<file path="src/rtl/v9_peak_sequencer.sv">
// Peak sequencer: arms on a threshold crossing of the filter output, captures the
// window maximum and its timestamp, hands the record off, then enforces dead time.
module v9_peak_sequencer #(
  parameter int unsigned SIZE_ADC_DATA = 12,
  parameter int unsigned SETTLE_CYCLES = 64,
  parameter int unsigned GATE_LEN      = 32,
  parameter int unsigned DEAD_LEN      = 16,
  parameter int unsigned TS_WIDTH      = 32
) (
  input  logic                     clk,
  input  logic                     reset,
  input  logic                     enable,
  input  logic [SIZE_ADC_DATA-1:0] threshold,
  input  logic [SIZE_ADC_DATA-1:0] filt_data,
  output logic                     event_valid,
  input  logic                     event_ready,
  output logic [SIZE_ADC_DATA-1:0] event_peak,
  output logic [TS_WIDTH-1:0]      event_time,
  output logic                     event_pileup,
  output logic [7:0]               drop_cnt,
  output logic                     busy
);

  localparam int unsigned SET_W  = (SETTLE_CYCLES > 1) ? $clog2(SETTLE_CYCLES) : 1;
  localparam int unsigned WIN_W  = $clog2(GATE_LEN + 1);
  localparam int unsigned DEAD_W = $clog2(DEAD_LEN + 1);

  typedef enum logic [2:0] {
    ST_SETTLE,
    ST_IDLE,
    ST_ACQ,
    ST_OUT,
    ST_DEAD
  } state_t;

  state_t                   state, state_nxt;
  logic [SET_W-1:0]         settle_cnt, settle_cnt_nxt;
  logic [WIN_W-1:0]         win_cnt, win_cnt_nxt;
  logic [DEAD_W-1:0]        dead_cnt, dead_cnt_nxt;
  logic [TS_WIDTH-1:0]      ts;
  logic [SIZE_ADC_DATA-1:0] prev;
  logic [SIZE_ADC_DATA-1:0] peak, peak_nxt;
  logic [TS_WIDTH-1:0]      peak_time, peak_time_nxt;
  logic                     en_lost, en_lost_nxt;
  logic                     valid_nxt;
  logic [SIZE_ADC_DATA-1:0] ev_peak_nxt;
  logic [TS_WIDTH-1:0]      ev_time_nxt;
  logic                     pileup_nxt;
  logic [7:0]               drop_nxt;
  logic                     busy_nxt;
  logic                     crossing_c;
  logic                     new_max_c;

  assign crossing_c = (filt_data > threshold) && (prev <= threshold);
  assign new_max_c  = filt_data > peak;

  // State register
  always_ff @(posedge clk or negedge reset) begin
    if (!reset) state <= ST_SETTLE;
    else        state <= state_nxt;
  end

  // Next-state and next-value logic
  always_comb begin
    state_nxt      = state;
    settle_cnt_nxt = settle_cnt;
    win_cnt_nxt    = win_cnt;
    dead_cnt_nxt   = dead_cnt;
    peak_nxt       = peak;
    peak_time_nxt  = peak_time;
    en_lost_nxt    = en_lost;
    valid_nxt      = event_valid;
    ev_peak_nxt    = event_peak;
    ev_time_nxt    = event_time;
    pileup_nxt     = event_pileup;
    drop_nxt       = drop_cnt;

    if (crossing_c && (state == ST_ACQ || state == ST_OUT || state == ST_DEAD) &&
        drop_cnt != 8'hFF)
      drop_nxt = drop_cnt + 8'd1;

    case (state)
      ST_SETTLE: begin
        if (!enable) begin
          settle_cnt_nxt = '0;
        end else if (settle_cnt == SET_W'(SETTLE_CYCLES - 1)) begin
          state_nxt      = ST_IDLE;
          settle_cnt_nxt = '0;
        end else begin
          settle_cnt_nxt = settle_cnt + SET_W'(1);
        end
      end
      ST_IDLE: begin
        if (!enable) begin
          state_nxt      = ST_SETTLE;
          settle_cnt_nxt = '0;
        end else if (crossing_c) begin
          state_nxt     = ST_ACQ;
          peak_nxt      = filt_data;
          peak_time_nxt = ts;
          win_cnt_nxt   = WIN_W'(1);
        end
      end
      ST_ACQ: begin
        if (!enable) begin
          state_nxt      = ST_SETTLE;
          settle_cnt_nxt = '0;
        end else begin
          if (new_max_c) begin
            peak_nxt      = filt_data;
            peak_time_nxt = ts;
          end
          if (win_cnt == WIN_W'(GATE_LEN - 1)) begin
            // Last window sample: publish the record including this sample
            state_nxt   = ST_OUT;
            valid_nxt   = 1'b1;
            ev_peak_nxt = new_max_c ? filt_data : peak;
            ev_time_nxt = new_max_c ? ts : peak_time;
            pileup_nxt  = filt_data > threshold;
            en_lost_nxt = 1'b0;
          end else begin
            win_cnt_nxt = win_cnt + WIN_W'(1);
          end
        end
      end
      ST_OUT: begin
        // Losing enable here is remembered so the handoff still completes
        if (!enable) en_lost_nxt = 1'b1;
        if (event_ready) begin
          valid_nxt = 1'b0;
          if (!enable || en_lost) begin
            state_nxt      = ST_SETTLE;
            settle_cnt_nxt = '0;
          end else begin
            state_nxt    = ST_DEAD;
            dead_cnt_nxt = '0;
          end
        end
      end
      ST_DEAD: begin
        if (!enable) begin
          state_nxt      = ST_SETTLE;
          settle_cnt_nxt = '0;
        end else if (dead_cnt != DEAD_W'(DEAD_LEN)) begin
          dead_cnt_nxt = dead_cnt + DEAD_W'(1);
        end else if (filt_data <= threshold) begin
          state_nxt = ST_IDLE;
        end
      end
      default: begin
        state_nxt      = ST_SETTLE;
        settle_cnt_nxt = '0;
      end
    endcase

    busy_nxt = (state_nxt != ST_IDLE);
  end

  // Datapath and output registers
  always_ff @(posedge clk or negedge reset) begin
    if (!reset) begin
      settle_cnt   <= '0;
      win_cnt      <= '0;
      dead_cnt     <= '0;
      ts           <= '0;
      prev         <= '0;
      peak         <= '0;
      peak_time    <= '0;
      en_lost      <= 1'b0;
      event_valid  <= 1'b0;
      event_peak   <= '0;
      event_time   <= '0;
      event_pileup <= 1'b0;
      drop_cnt     <= '0;
      busy         <= 1'b1;
    end else begin
      settle_cnt   <= settle_cnt_nxt;
      win_cnt      <= win_cnt_nxt;
      dead_cnt     <= dead_cnt_nxt;
      ts           <= ts + TS_WIDTH'(1);
      prev         <= filt_data;
      peak         <= peak_nxt;
      peak_time    <= peak_time_nxt;
      en_lost      <= en_lost_nxt;
      event_valid  <= valid_nxt;
      event_peak   <= ev_peak_nxt;
      event_time   <= ev_time_nxt;
      event_pileup <= pileup_nxt;
      drop_cnt     <= drop_nxt;
      busy         <= busy_nxt;
    end
  end

endmodule
</file>
<file path="config.mk">
export PLATFORM = ihp-sg13g2
export DESIGN_NAME = v9_peak_sequencer
export DESIGN_NICKNAME = d
export VERILOG_FILES = /design/src/rtl/v9_peak_sequencer.sv
export SDC_FILE = /design/constraint.sdc
export NUM_CORES = 1
export LEC_CHECK = 0
export ABC_AREA = 1
export BUFFER_PORTS_ARGS = -buffer_cell sg13g2_buf_2
export CAP_MARGIN = 10
export CORE_AREA = 22 22 181 184
export CTS_CLUSTER_SIZE = 8
export DETAILED_ROUTE_END_ITERATION = 16
export DIE_AREA = 0 0 203 206
export HOLD_SLACK_MARGIN = 0.08
export PLACE_DENSITY = 0.89
export SLEW_MARGIN = 20
export SYNTH_ARGS = -nofsm -noshare
export SYNTH_HDL_FRONTEND = slang
export SYNTH_SLANG_ARGS = --single-unit
export TNS_END_PERCENT = 5
</file>
<file path="constraint.sdc">
create_clock -name clk -period 2.6 [get_ports clk]
set_input_delay 0.39 -clock clk [delete_from_list [all_inputs] [get_ports clk]]
set_output_delay 0.39 -clock clk [all_outputs]
set_load 0.02 [all_outputs]
</file>
; Word level (Yosys, flattened, before mapping)
; Index checks and enable logic that the tools add are counted.
[word_totals]
regBits = 164
inputBits = 28
out_inout_bits = 55
wordCells = 110
[op_classes]
n_addsub = 5
n_lt_le_gt_ge = 4
n_eq_ne = 21
muxes = 46
reduce_logical = 19
[ops]
columns = operator, n
row1 = 32-bit 2-to-1 mux, 4
row2 = 32-bit one-hot mux with 2 select lines, 1
row3 = 6-bit 2-to-1 mux, 9
row4 = 12-bit 2-to-1 mux, 4
row5 = 3-bit 2-to-1 mux, 11
row6 = 32-bit by 1-bit adder with 32-bit output (second input constant), 1
row7 = 12-bit greater-than comparator, 2
row8 = 12-bit <= comparator, 2
row9 = 12-bit one-hot mux with 2 select lines, 1
row10 = 5-bit 2-to-1 mux, 4
row11 = 2-bit inequality test (second input constant), 9
row12 = 6-bit one-hot mux with 3 select lines, 1
row13 = 3-bit one-hot mux with 5 select lines, 1
row14 = 6-bit by 1-bit adder with 6-bit output (second input constant), 2
row15 = 6-bit one-hot mux with 2 select lines, 1
row16 = 4-bit AND reduction, 3
row17 = 5-bit one-hot mux with 2 select lines, 1
row18 = 5-bit AND reduction, 2
row19 = 8-bit by 1-bit adder with 8-bit output (second input constant), 1
row20 = 8-bit inequality test (second input constant), 1
row21 = 3-bit by 2-bit == test with 1-bit output (second input constant), 2
row22 = 6-bit by 5-bit == test with 1-bit output (second input constant), 1
row23 = 6-bit == test (second input constant), 1
row24 = 1-bit 2-to-1 mux, 6
row25 = other kinds (14), 24

; Longest topological paths before layout
; Gate-level depths: netlist of the first run.
[depth]
depth_word = 6
depth_mapped = 16
depth_no_buf = 16

; Worst setup path before layout of the first run
; Ideal clock, no wire load.
[synth_path]
path_type = register to register
from = reg ts[0]
to = reg ts[29]
setup_ns = 0.118
arrival_ns = 2.267
t_required_ns = 2.482
path_slack_ns = 0.215
stages_incl_launch_ff = 14
path_buffers = 1
synth_period_minus_slack_ns = 2.385
path_cell_list = dfrbpq_1 > buf_8 > nand3_1 > nor3_2 > nand4_1 > nor3_2 > nand4_1 > nor3_2 > nand4_1 > nor3_2 > nand4_1 > nor3_2 > nand3_1 > nor2b_1
[synth_between]
elab_chain_cells = 1
[synth_rtl]
columns = element, line
row1 = from (decl), 40  ; logic [TS_WIDTH-1:0] ts;
row2 = from (signal assigned), 180  ; ts <= ts + TS_WIDTH'(1);
row3 = 32-bit by 1-bit adder with 32-bit output, 180
; Every way passes these cells.
; A chain may end at the register's enable or synchronous reset.

; Worst setup path after layout of the first run
[layout_path]
from = reg ts[0]
to = reg ts[31]
; Same word-level chain as after synthesis.

==> results of run 1 <==
cell usage after synthesis (2+ instances only):
cell type / instances / area [µm²]
buf_1: 39 / 283
nand2b_1: 10 / 90.7
a22oi_1: 17 / 184
and2_1: 5 / 45.4
nor2b_1: 15 / 136
nor3_2: 5 / 81.6
nor3_1: 9 / 81.6
xor2_1: 11 / 160
nand3_1: 13 / 118
nand3b_1: 3 / 38.1
nand4_1: 12 / 131
nor4_1: 6 / 65.3
dfrbpq_1: 164 / 8030
nand2_1: 226 / 1640
a21o_1: 2 / 25.4
xnor2_1: 15 / 218
o21ai_1: 208 / 1890
inv_1: 131 / 713
a21oi_1: 30 / 272
nor2_1: 55 / 399
cell usage in the layout, fill, tap and decap left out, drive strengths merged, types with 11 or more instances in the layout:
cell,n
inv,135
nor3,14
a22oi,17
o21ai,208
dfrbpq,164
xor2,11
nor2,55
nand2,226
a21oi,30
nand4,12
xnor2,15
nand3,13
nor2b,15
buf,232
registers in the layout, summed over array words and instances, names as in the netlist:
name,cells
busy,1
dead_cnt,5
drop_cnt,8
en_lost,1
event_peak,12
event_pileup,1
event_time,32
event_valid,1
peak,12
peak_time,32
prev,12
settle_cnt,6
state,3
ts,32
win_cnt,6
worst reg2reg max path, delay by kind of cell, from the launching register on:
family	cells	stage delay, ns
flops	1	0.24
buf+inv	1	0.12
simple gates	13	1.93
cells by family (layout without fill, tap and decap cells):
family                    Yosys count  count (layout)
xor gates and xnor gates           26              26
and+or+nand+nor                   362             362
AOI/OAI and AO/OA                 257             257
buffers and inverters             171             367
muxes                               1               1
DFF                               164             164
metal layers:
| layer | share of wire [%] | wire (µm) | vias up | track usage (%) |
|---|---|---|---|---|
| Metal5 | 0 | 0 | - | 0 |
| Metal4 | 4.6 | 1260 | 0 | 0.332 |
| Metal3 | 42 | 11400 | 252 | 13.0 |
| Metal2 | 54 | 14800 | 3159 | 23.3 |
| Metal1 | - | - | 3698 | - |
per-stage QoR:
step | cell area, µm² | setup WS (ns) | util (%) | total power, µW
final | 17400 | 0.214 | 69.1 | 6920
after global routing | 17400 | -0.00833 | 69.1 | 7140
after CTS | 17400 | 0.213 | 69.0 | 6940
after detailed placement | 15900 | 0.276 | 62.9 | 4290
after global placement | 15900 | 0.374 | 62.9 | 4260
after floorplan | 14700 | 0.215 | - | 4060
report_power, final:
part,switching (µW),internal (µW)
Combinational,393,199
Clock,820,1830
Sequential,60.5,3620
final cells by class:
class                           count  area share [%]
Sequential cell                   164            46.1
Multi-Input combinational cell    646            32.3
Timing Repair Buffer              183            8.72
Clock buffer                       49            8.63
Inverter                          131            4.09
Clock inverter                      4           0.125
how the worst max path moves through the flow:
stage,to,slack (ns),cells past startpoint
global route,ts[31],-0.008,14
finish,ts[31],0.21,14
CTS,ts[31],0.21,13
floorplan,ts[29],0.21,13
detailed placement,peak[7],0.28,18
global placement,peak_time[2],0.37,18
timing repair:
item,in CTS,in global routing
endpoints found under the setup margin,0,1
endpoints found under the hold margin,0,0
setup buffers,0,1
hold buffers,0,0
resized for setup,0,0
==> flow_metrics.env, run 1 <==
export IMPL_fmax_ghz=0.419
export IMPL_period_minus_slack_ns=2.39
export IMPL_drv_fanout=1
export IMPL_outcome="complete, but fails checks"
export IMPL_diodes=0
export IMPL_r2r_start="ts[0]"
export IMPL_syn2layout_area_growth_pct=18.7
export IMPL_nNetsFinal=1203
export IMPL_synth_comb_area_leader="simple AND/OR/NAND/NOR gates"
export IMPL_gr_total_overflow=0
export IMPL_cpMaxStageDelayCell="nand4_1"
export IMPL_viasPerCell=6.04
export IMPL_multiInputGateArea_mm2=0.00563
export IMPL_crit_type="reg -> reg"
export IMPL_gp_congestion=0.537
export IMPL_ant_nets=0
export IMPL_synth_compound_area_share_pct=16.1
export IMPL_vdd_drop_max_v=0.00691
export IMPL_setup_tns_ns=0
export IMPL_violations="fanout limit"
export IMPL_crit_path_max_incr_delay_ns=0.28
export IMPL_stdcell_count=1177
export IMPL_powerDensity_mw_per_mm2=397
export IMPL_fp_dieArea_mm2=0.0418
export IMPL_path_delay_family="simple AND/OR/NAND/NOR gates"
export IMPL_wl_mm=27.5
export IMPL_relSlewSlack_pct=79.6
export IMPL_pin_count=83
export IMPL_post_drt_wl_per_cell_um=23.4
export IMPL_drv_cap=0
export IMPL_n_tap_cell=0
export IMPL_drt_iter0_drc=382
export IMPL_drc_errors=0
export IMPL_cp_required_ns=2.85
export IMPL_report_final_slew_viol_count=0
export IMPL_ys_seq_area_share_pct=54.7
export IMPL_path_cells="nand3_1 > nor3_2 > nand4_1 > nor3_2 > nand4_1 > nor3_2 > nand4_1 > nor3_2 > nand4_1 > nor3_2 > buf_8 > nand3_1 > nand2_1 > nand2_1"
export IMPL_clkSinkCount=164
export IMPL_hold_ws_ns=0.138
export IMPL_holdCritPathClass="in -> reg"
export IMPL_worstMarginPinSlew_ns=0.512
export IMPL_synth_simple_area_share_pct=19.5
export IMPL_regArea_mm2=0.00803
export IMPL_rows=42
export IMPL_worstPathMaxFanout=7
export IMPL_fp_dieW_um=203
export IMPL_cpMostUsedCell="nor3_2"
export IMPL_dp_cells=1123
export IMPL_numCtsBuffers=49
export IMPL_rrSetupSlack_ns=0.21
export IMPL_cp_arrival_ns=2.63
export IMPL_dp_hpwl_mm=20.1
export IMPL_path_clk_slew_ns=0.03
export IMPL_synth_xor_area_share_pct=2.57
export IMPL_io_buffer_count=82
export IMPL_routed_via_count=7109
export IMPL_clock_latency_ns=0.37
export IMPL_hold_viol=0
export IMPL_cts_buffer_depth=3
export IMPL_cellLeakagePower_uw=0.618
export IMPL_post_route_period_util_pct=91.8
export IMPL_reg2reg_depth=14
export IMPL_fin_skew_ns=0.00664
export IMPL_grt_pass1_vias=7005
export IMPL_cts_max_level=5
export IMPL_worst_hold_path_endpoint="prev[1]"
export IMPL_cts_tree="done"
export IMPL_endpoint_kind="flop"
export IMPL_finalSetupViolCount=0
export IMPL_num_fill_cells=1127
export IMPL_grt_pass1_wl_mm=43.8
export IMPL_coreArea_mm2=0.0252
export IMPL_syn_num_nets=1009
export IMPL_ys_seq_elements=164
export IMPL_yosys_warnings=1
export IMPL_ys_flop_type="dfrbpq_1"
export IMPL_startpoint="ts[0]"
export IMPL_post_synth_cell_area_avg_um2=15.0
export IMPL_grt_antenna_before_repair=0
export IMPL_grtUsageTotal_pct=8.83
export IMPL_synth_cells=981
export IMPL_clock_root_buffer="buf_8"
export IMPL_whs_path_depth=1
export IMPL_synthesis_area_mm2=0.0147
export IMPL_r2r_end="ts[31]"
export IMPL_synth_cell_types=25
export IMPL_hp_start="filt_data[1]"
export IMPL_startpoint_type="flop"
export IMPL_path_buf_inv=1
export IMPL_drive_above_1_share_pct=12.7
export IMPL_dr_pass1_iters=5
export IMPL_muxShareOfSynthArea_pct=0.124
export IMPL_grt_max_degree=17
export IMPL_start_util_pct=58.2
export IMPL_die_h_um=206
Note: power is estimated with default switching activity, not from simulation.
==> run 2, diff against run 1 <==
ABC_AREA = 0   (was 1)
CORE_AREA = 22 22 184 187   (was 22 22 181 184)
DIE_AREA = 0 0 206 209   (was 0 0 203 206)
PLACE_DENSITY = 0.88   (was 0.89)
==> run 2 against run 1 <==
Design area is 1.4% lower; critical path type unchanged; synthesized cell count down 22%; combinational power shrank 35%; flip-flop and latch count did not move; the run still ends with fanout limit unresolved; largest cell class unchanged; sequential share of layout area grew 0.64 points; cell count down 23%; sequential power is 4% lower.
==> flow_metrics.env, run 2 <==
export IMPL_fp_dieW_um=206
export IMPL_busiest_layer="Metal2"
export IMPL_fp_dieArea_mm2=0.0431
export IMPL_reg2reg_depth=7
export IMPL_drv_cap=0
export IMPL_grtUsagemetal2_pct=19.9
export IMPL_endpoint_kind="flop"
export IMPL_finalSetupViolCount=0
export IMPL_placed_area_mm2=0.0157
export IMPL_pin_count=83
export IMPL_cp_required_ns=2.85
export IMPL_synth_cell_types=33
export IMPL_cts_max_level=5
export IMPL_violations="fanout limit"
export IMPL_cts_resized=0
export IMPL_nNetsFinal=930
export IMPL_grt_pass1_vias=5849
export IMPL_whs_path_depth=1
export IMPL_synth_top_area_share_pct=53.1
export IMPL_grtUsageTotal_pct=7.66
export IMPL_cp_arrival_ns=2.47
export IMPL_numCtsBuffers=49
export IMPL_period_minus_slack_ns=2.22
export IMPL_clock_latency_ns=0.37
export IMPL_syn_num_nets=795
export IMPL_rsz0062_at_grt="false"
export IMPL_clock_root_buffer="buf_8"
export IMPL_drive_above_1_share_pct=16.3
export IMPL_dr_pass1_iters=5
export IMPL_fmax_ghz=0.450
export IMPL_yosys_warnings=1
export IMPL_worstMarginPinSlew_ns=0.446
export IMPL_cts_buffer_depth=3
export IMPL_reg_top3="event_time (32), peak_time (32), ts (32)"
export IMPL_drc_errors=0
export IMPL_synth_top_cells_by_area="dfrbpq_1, mux2_1, xnor2_1"
export IMPL_startpoint_type="flop"
export IMPL_routed_via_count=5775
export IMPL_final_cell_mix="dfrbpq_1, mux2_1, buf_2"
export IMPL_gp_congestion=0.499
export IMPL_io_buffer_count=82
export IMPL_powerDensity_mw_per_mm2=382
export IMPL_wl_mm=24.9
export IMPL_final_design_area_no_fill_mm2=0.0172
export IMPL_drt_iter0_drc=320
export IMPL_grt_antenna_before_repair=0
export IMPL_start_util_pct=57.5
export IMPL_coreArea_mm2=0.0263
export IMPL_n_tap_cell=0
export IMPL_gr_total_overflow=0
export IMPL_setup_tns_ns=0
export IMPL_synthesis_area_mm2=0.0151
export IMPL_post_place_ws_ns=0.351
export IMPL_post_synth_cell_area_avg_um2=19.7
export IMPL_fin_skew_ns=0.00443
export IMPL_grt_max_degree=17
export IMPL_startpoint="ts[1]"
export IMPL_ant_nets=0
export IMPL_holdBufCountCts=0
export IMPL_cellLeakagePower_uw=0.703
export IMPL_outcome="complete, but fails checks"
export IMPL_viasPerCell=6.39
export IMPL_fin_ws_ns=0.378
export IMPL_worstPathMaxFanout=6
export IMPL_mostFrequentLayoutCell="dfrbpq_1"
export IMPL_syn2layout_area_growth_pct=13.6
export IMPL_grt_use_metal3_pct=11.6
export IMPL_path_clk_slew_ns=0.03
export IMPL_ys_seq_elements=164
export IMPL_wl_metal3_mm=10.4
export IMPL_dp_hpwl_mm=18.4
export IMPL_ys_flop_type="dfrbpq_1"
export IMPL_yosys_area_top_type="dfrbpq_1"
export IMPL_post_drt_wl_per_cell_um=27.5
export IMPL_cts_tree="done"
export IMPL_hp_start="filt_data[9]"
export IMPL_die_h_um=209
export IMPL_clkSinkCount=164
export IMPL_postCtsSetupBuffers=0
export IMPL_report_final_slew_viol_count=0
export IMPL_relSlewSlack_pct=82.2
export IMPL_crit_type="reg -> reg"
export IMPL_rows=43
export IMPL_diodes=0
export IMPL_drt_metal2_wl_mm=13.9
export IMPL_dr_wl_metal4_um=526
export IMPL_r2r_start="ts[1]"
export IMPL_synth_cells=767
export IMPL_grt_pass1_wl_mm=39.4
export IMPL_hold_viol=0
export IMPL_hold_ws_ns=0.159
export IMPL_post_route_period_util_pct=85.4
export IMPL_use_metal4_pct=0
export IMPL_synthTopCellsByCount="dfrbpq_1, mux2_1, nand2_1"
export IMPL_drv_fanout=1
export IMPL_yosysMostFrequentCell="dfrbpq_1"
export IMPL_ys_seq_area_share_pct=53.1
export IMPL_vdd_drop_max_v=0.00603
export IMPL_holdCritPathClass="in -> reg"
## run 2: power by group
part	switching [µW]	internal (µW)
sequential	51.2	3490
clock	811	1830
combinational	193	189
## run 2: per-layer routing
metal   vias to the layer above  part of all wire (%)
Metal1                     3037                     -
Metal2                     2620                    56
Metal3                      112                    42
Metal4                        6                   2.1
Metal5                        -                  0.22
## run 2: stage by stage
| stage | util (%) | total power, µW | std cells |
|---|---|---|---|
| 2_1_floorplan | - | 3830 | 767 |
| 3_3_place_gp | 59.6 | 3930 | 851 |
| 3_5_place_dp | 59.6 | 3950 | 851 |
| 4_1_cts | 65.4 | 6580 | 904 |
| 5_1_grt | 65.4 | 6730 | 904 |
| 6_report | 65.4 | 6560 | 904 |
## run 2: critical path: stages (launching register included)
cell and delay, ns:
dfrbpq_1 0.26, and4_1 0.27, nand4_1 0.35, nor4_1 0.47
nand4_1 0.32, nor2_2 0.15, nand4_1 0.17, xnor2_1 0.12
## run 2: final timing paths
check,end,slack (ns)
setup / recovery,ts[24],0.38
hold / removal,prev[9],0.16
setup reg to reg,ts[24],0.38
hold reg to reg,event_pileup,0.29
max in group asynchronous,peak_time[4],1.62
min in group asynchronous,prev[6],0.39
## run 2: cells by family (layout without fill, tap and decap cells)
logic type	after synthesis	count (layout)	share of synthesized area, %
buf+inv	99	236	6.05
mux	130	130	15.6
simple gates	224	224	13.7
flops	164	164	53.1
compound gates	94	94	6.16
xor+xnor	56	56	5.37
## run 2: final cells by class
type | instances | area (µm²)
clock buffer | 49 | 1500
sequential | 164 | 8030
fill | 1177 | 9100
clock inverter | 4 | 21.8
inverter | 40 | 218
multi-input combinational | 504 | 6180
timing repair buffer | 143 | 1230
==> run 3, diff against run 2 <==
CELL_PAD_IN_SITES_DETAIL_PLACEMENT = 0   (was not set)
CELL_PAD_IN_SITES_GLOBAL_PLACEMENT = 1   (was not set)
CORE_AREA = 22 22 199 202   (was 22 22 184 187)
DIE_AREA = 0 0 221 224   (was 0 0 206 209)
GPL_TIMING_DRIVEN = 0   (was not set)
==> run 3 against run 2 <==
The flow still finishes with violations (fanout limit); clock-buffer cell count unchanged; critical path depth up 10; die area up 15%; total power up 0.56%; first-iteration DRC count down 18%; clock skew up 0.0079 ns; critical path type is now in -> reg; highest routed layer unchanged.
==> flow_metrics.env, run 3 (same netlist as run 2, synthesis figures left out) <==
export IMPL_outcome="complete, but fails checks"
export IMPL_violations="fanout limit"
export IMPL_dp_cells=892
export IMPL_final_cell_mix="dfrbpq_1, mux2_1, buf_2"
export IMPL_final_util_pct=56.5
export IMPL_r2r_end="event_peak[8]"
export IMPL_rows=47
export IMPL_routed_via_count=5855
export IMPL_wl_mm=26.4
export IMPL_clock_latency_ns=0.37
export IMPL_startpoint_type="primary input"
export IMPL_drv_cap=0
export IMPL_cp_endpoint="event_peak[8]"
export IMPL_grt_pass1_vias=6072
export IMPL_diodes=0
export IMPL_cts_buffer_depth=3
export IMPL_cts_max_level=5
export IMPL_hold_viol=0
export IMPL_grt_max_degree=17
export IMPL_fin_skew_ns=0.0123
export IMPL_endpoint_kind="flop"
export IMPL_relSlewSlack_pct=86.2
export IMPL_num_fill_cells=1603
export IMPL_stdcell_count=947
export IMPL_syn2layout_area_growth_pct=17.3
export IMPL_total_power_uw=6600
export IMPL_n_tap_cell=0
export IMPL_drc_errors=0
export IMPL_worstMarginPinSlew_ns=0.345
export IMPL_rsz0062_at_grt="false"
export IMPL_crit_type="in -> reg"
export IMPL_post_drt_wl_per_cell_um=27.9
export IMPL_grt_pass1_wl_mm=40.8
export IMPL_post_place_ws_ns=-0.287
export IMPL_gr_total_overflow=0
export IMPL_reg_top3="event_time (32), peak_time (32), ts (32)"
export IMPL_dr_pass1_iters=4
export IMPL_cp_arrival_ns=2.64
export IMPL_pin_count=83
export IMPL_gp_congestion=0.502
export IMPL_nNetsFinal=973
export IMPL_grtUsageTotal_pct=7.06
export IMPL_report_final_slew_viol_count=0
export IMPL_numCtsBuffers=49
export IMPL_vdd_drop_max_v=0.00656
export IMPL_postCtsSetupBuffers=0
export IMPL_cellLeakagePower_uw=0.988
export IMPL_grt_antenna_before_repair=0
export IMPL_clkSinkCount=164
export IMPL_fp_dieArea_mm2=0.0495
export IMPL_post_route_period_util_pct=92.3
export IMPL_start_util_pct=48.2
export IMPL_die_h_um=224
export IMPL_rrSetupSlack_ns=0.24
export IMPL_cp_required_ns=2.85
export IMPL_fin_ws_ns=0.201
export IMPL_period_minus_slack_ns=2.40
export IMPL_drive_above_1_share_pct=18.1
export IMPL_fmax_ghz=0.417
export IMPL_drt_iter0_drc=264
export IMPL_drv_fanout=1
export IMPL_cts_tree="done"
export IMPL_viasPerCell=6.18
export IMPL_powerDensity_mw_per_mm2=372
export IMPL_path_clk_slew_ns=0.03
export IMPL_dp_hpwl_mm=19.7
export IMPL_coreArea_mm2=0.0314
export IMPL_fp_dieW_um=221
export IMPL_finalSetupViolCount=0
export IMPL_io_buffer_count=79
export IMPL_r2r_start="peak[6]"
export IMPL_clock_root_buffer="buf_8"
export IMPL_reg2reg_depth=15
export IMPL_startpoint="filt_data[6]"
export IMPL_ant_nets=0
export IMPL_worstPathMaxFanout=8
export IMPL_mostFrequentLayoutCell="dfrbpq_1"
export IMPL_holdCritPathClass="in -> reg"
[run 3: changes by cell type in the layout (fill, tap and decap cells not counted)]
cell / change
buf_1: +17
buf_8: +11
buf_2: +10
buf_4: +3
dlygate4sd3_1: +2
[run 3: worst min-delay path by stage]
stage	from	endpoint	slack (ns)	cells past startpoint
after CTS	filt_data[0]	prev[0]	0.1	1
after global placement	event_pileup	event_pileup	0.27	2
final	filt_data[10]	prev[10]	0.12	1
after global routing	filt_data[5]	prev[5]	0.10	1
after detailed placement	drop_cnt[4]	drop_cnt[4]	0.28	1
after floorplan	ts[31]	ts[31]	0.27	1
[run 3: metal layers]
layer	global-route usage, %	up-vias	wire (µm)
Metal1	-	3128	-
Metal2	17.7	2634	14700
Metal3	11.2	91	11200
Metal4	0	2	411
Metal5	0	-	2
[run 3: cell type report]
cell class	instances	area, µm²	area share [%]
Sequential cell	164	8030	45.3
Multi-Input combinational cell	504	6180	34.8
Clock buffer	49	1500	8.48
Timing Repair Buffer	127	1090	6.12
Buffer	59	697	3.93
Inverter	40	218	1.23
Clock inverter	4	21.8	0.123
[run 3: timing repair]
item	CTS	global route
resized for setup	0	1
endpoints found under the hold margin	0	2
hold buffers	0	2
endpoints found under the setup margin	0	8
[run 3: stage by stage]
stage	TNS [ns]	cell area, µm²	hold WS [ns]
floorplan	0	15100	0.270
global placement	-5.53	15800	0.270
detailed placement	-3.09	16200	0.282
CTS	0	17700	0.0959
global route	0	17700	0.102
finish	0	17700	0.120
[run 3: report_power, final]
part | total [µW] | switching (µW) | internal, µW
combinational | 413 | 209 | 204
sequential | 3530 | 42.3 | 3490
clock | 2650 | 825 | 1830
total | 6600 | 1080 | 5520
[run 3: worst max-delay path, cell delays in order]
cell and delay [ns]:
buf_2 0.06, buf_2 0.07, buf_1 0.14, xor2_1 0.13, nor4_1 0.16, and4_1 0.24, o21ai_1 0.09, nand3_1 0.06
buf_2 0.13, and2_1 0.10, buf_2 0.10, buf_8 0.08, buf_1 0.22, buf_4 0.18, buf_2 0.16, mux2_1 0.21
mux2_1 0.12
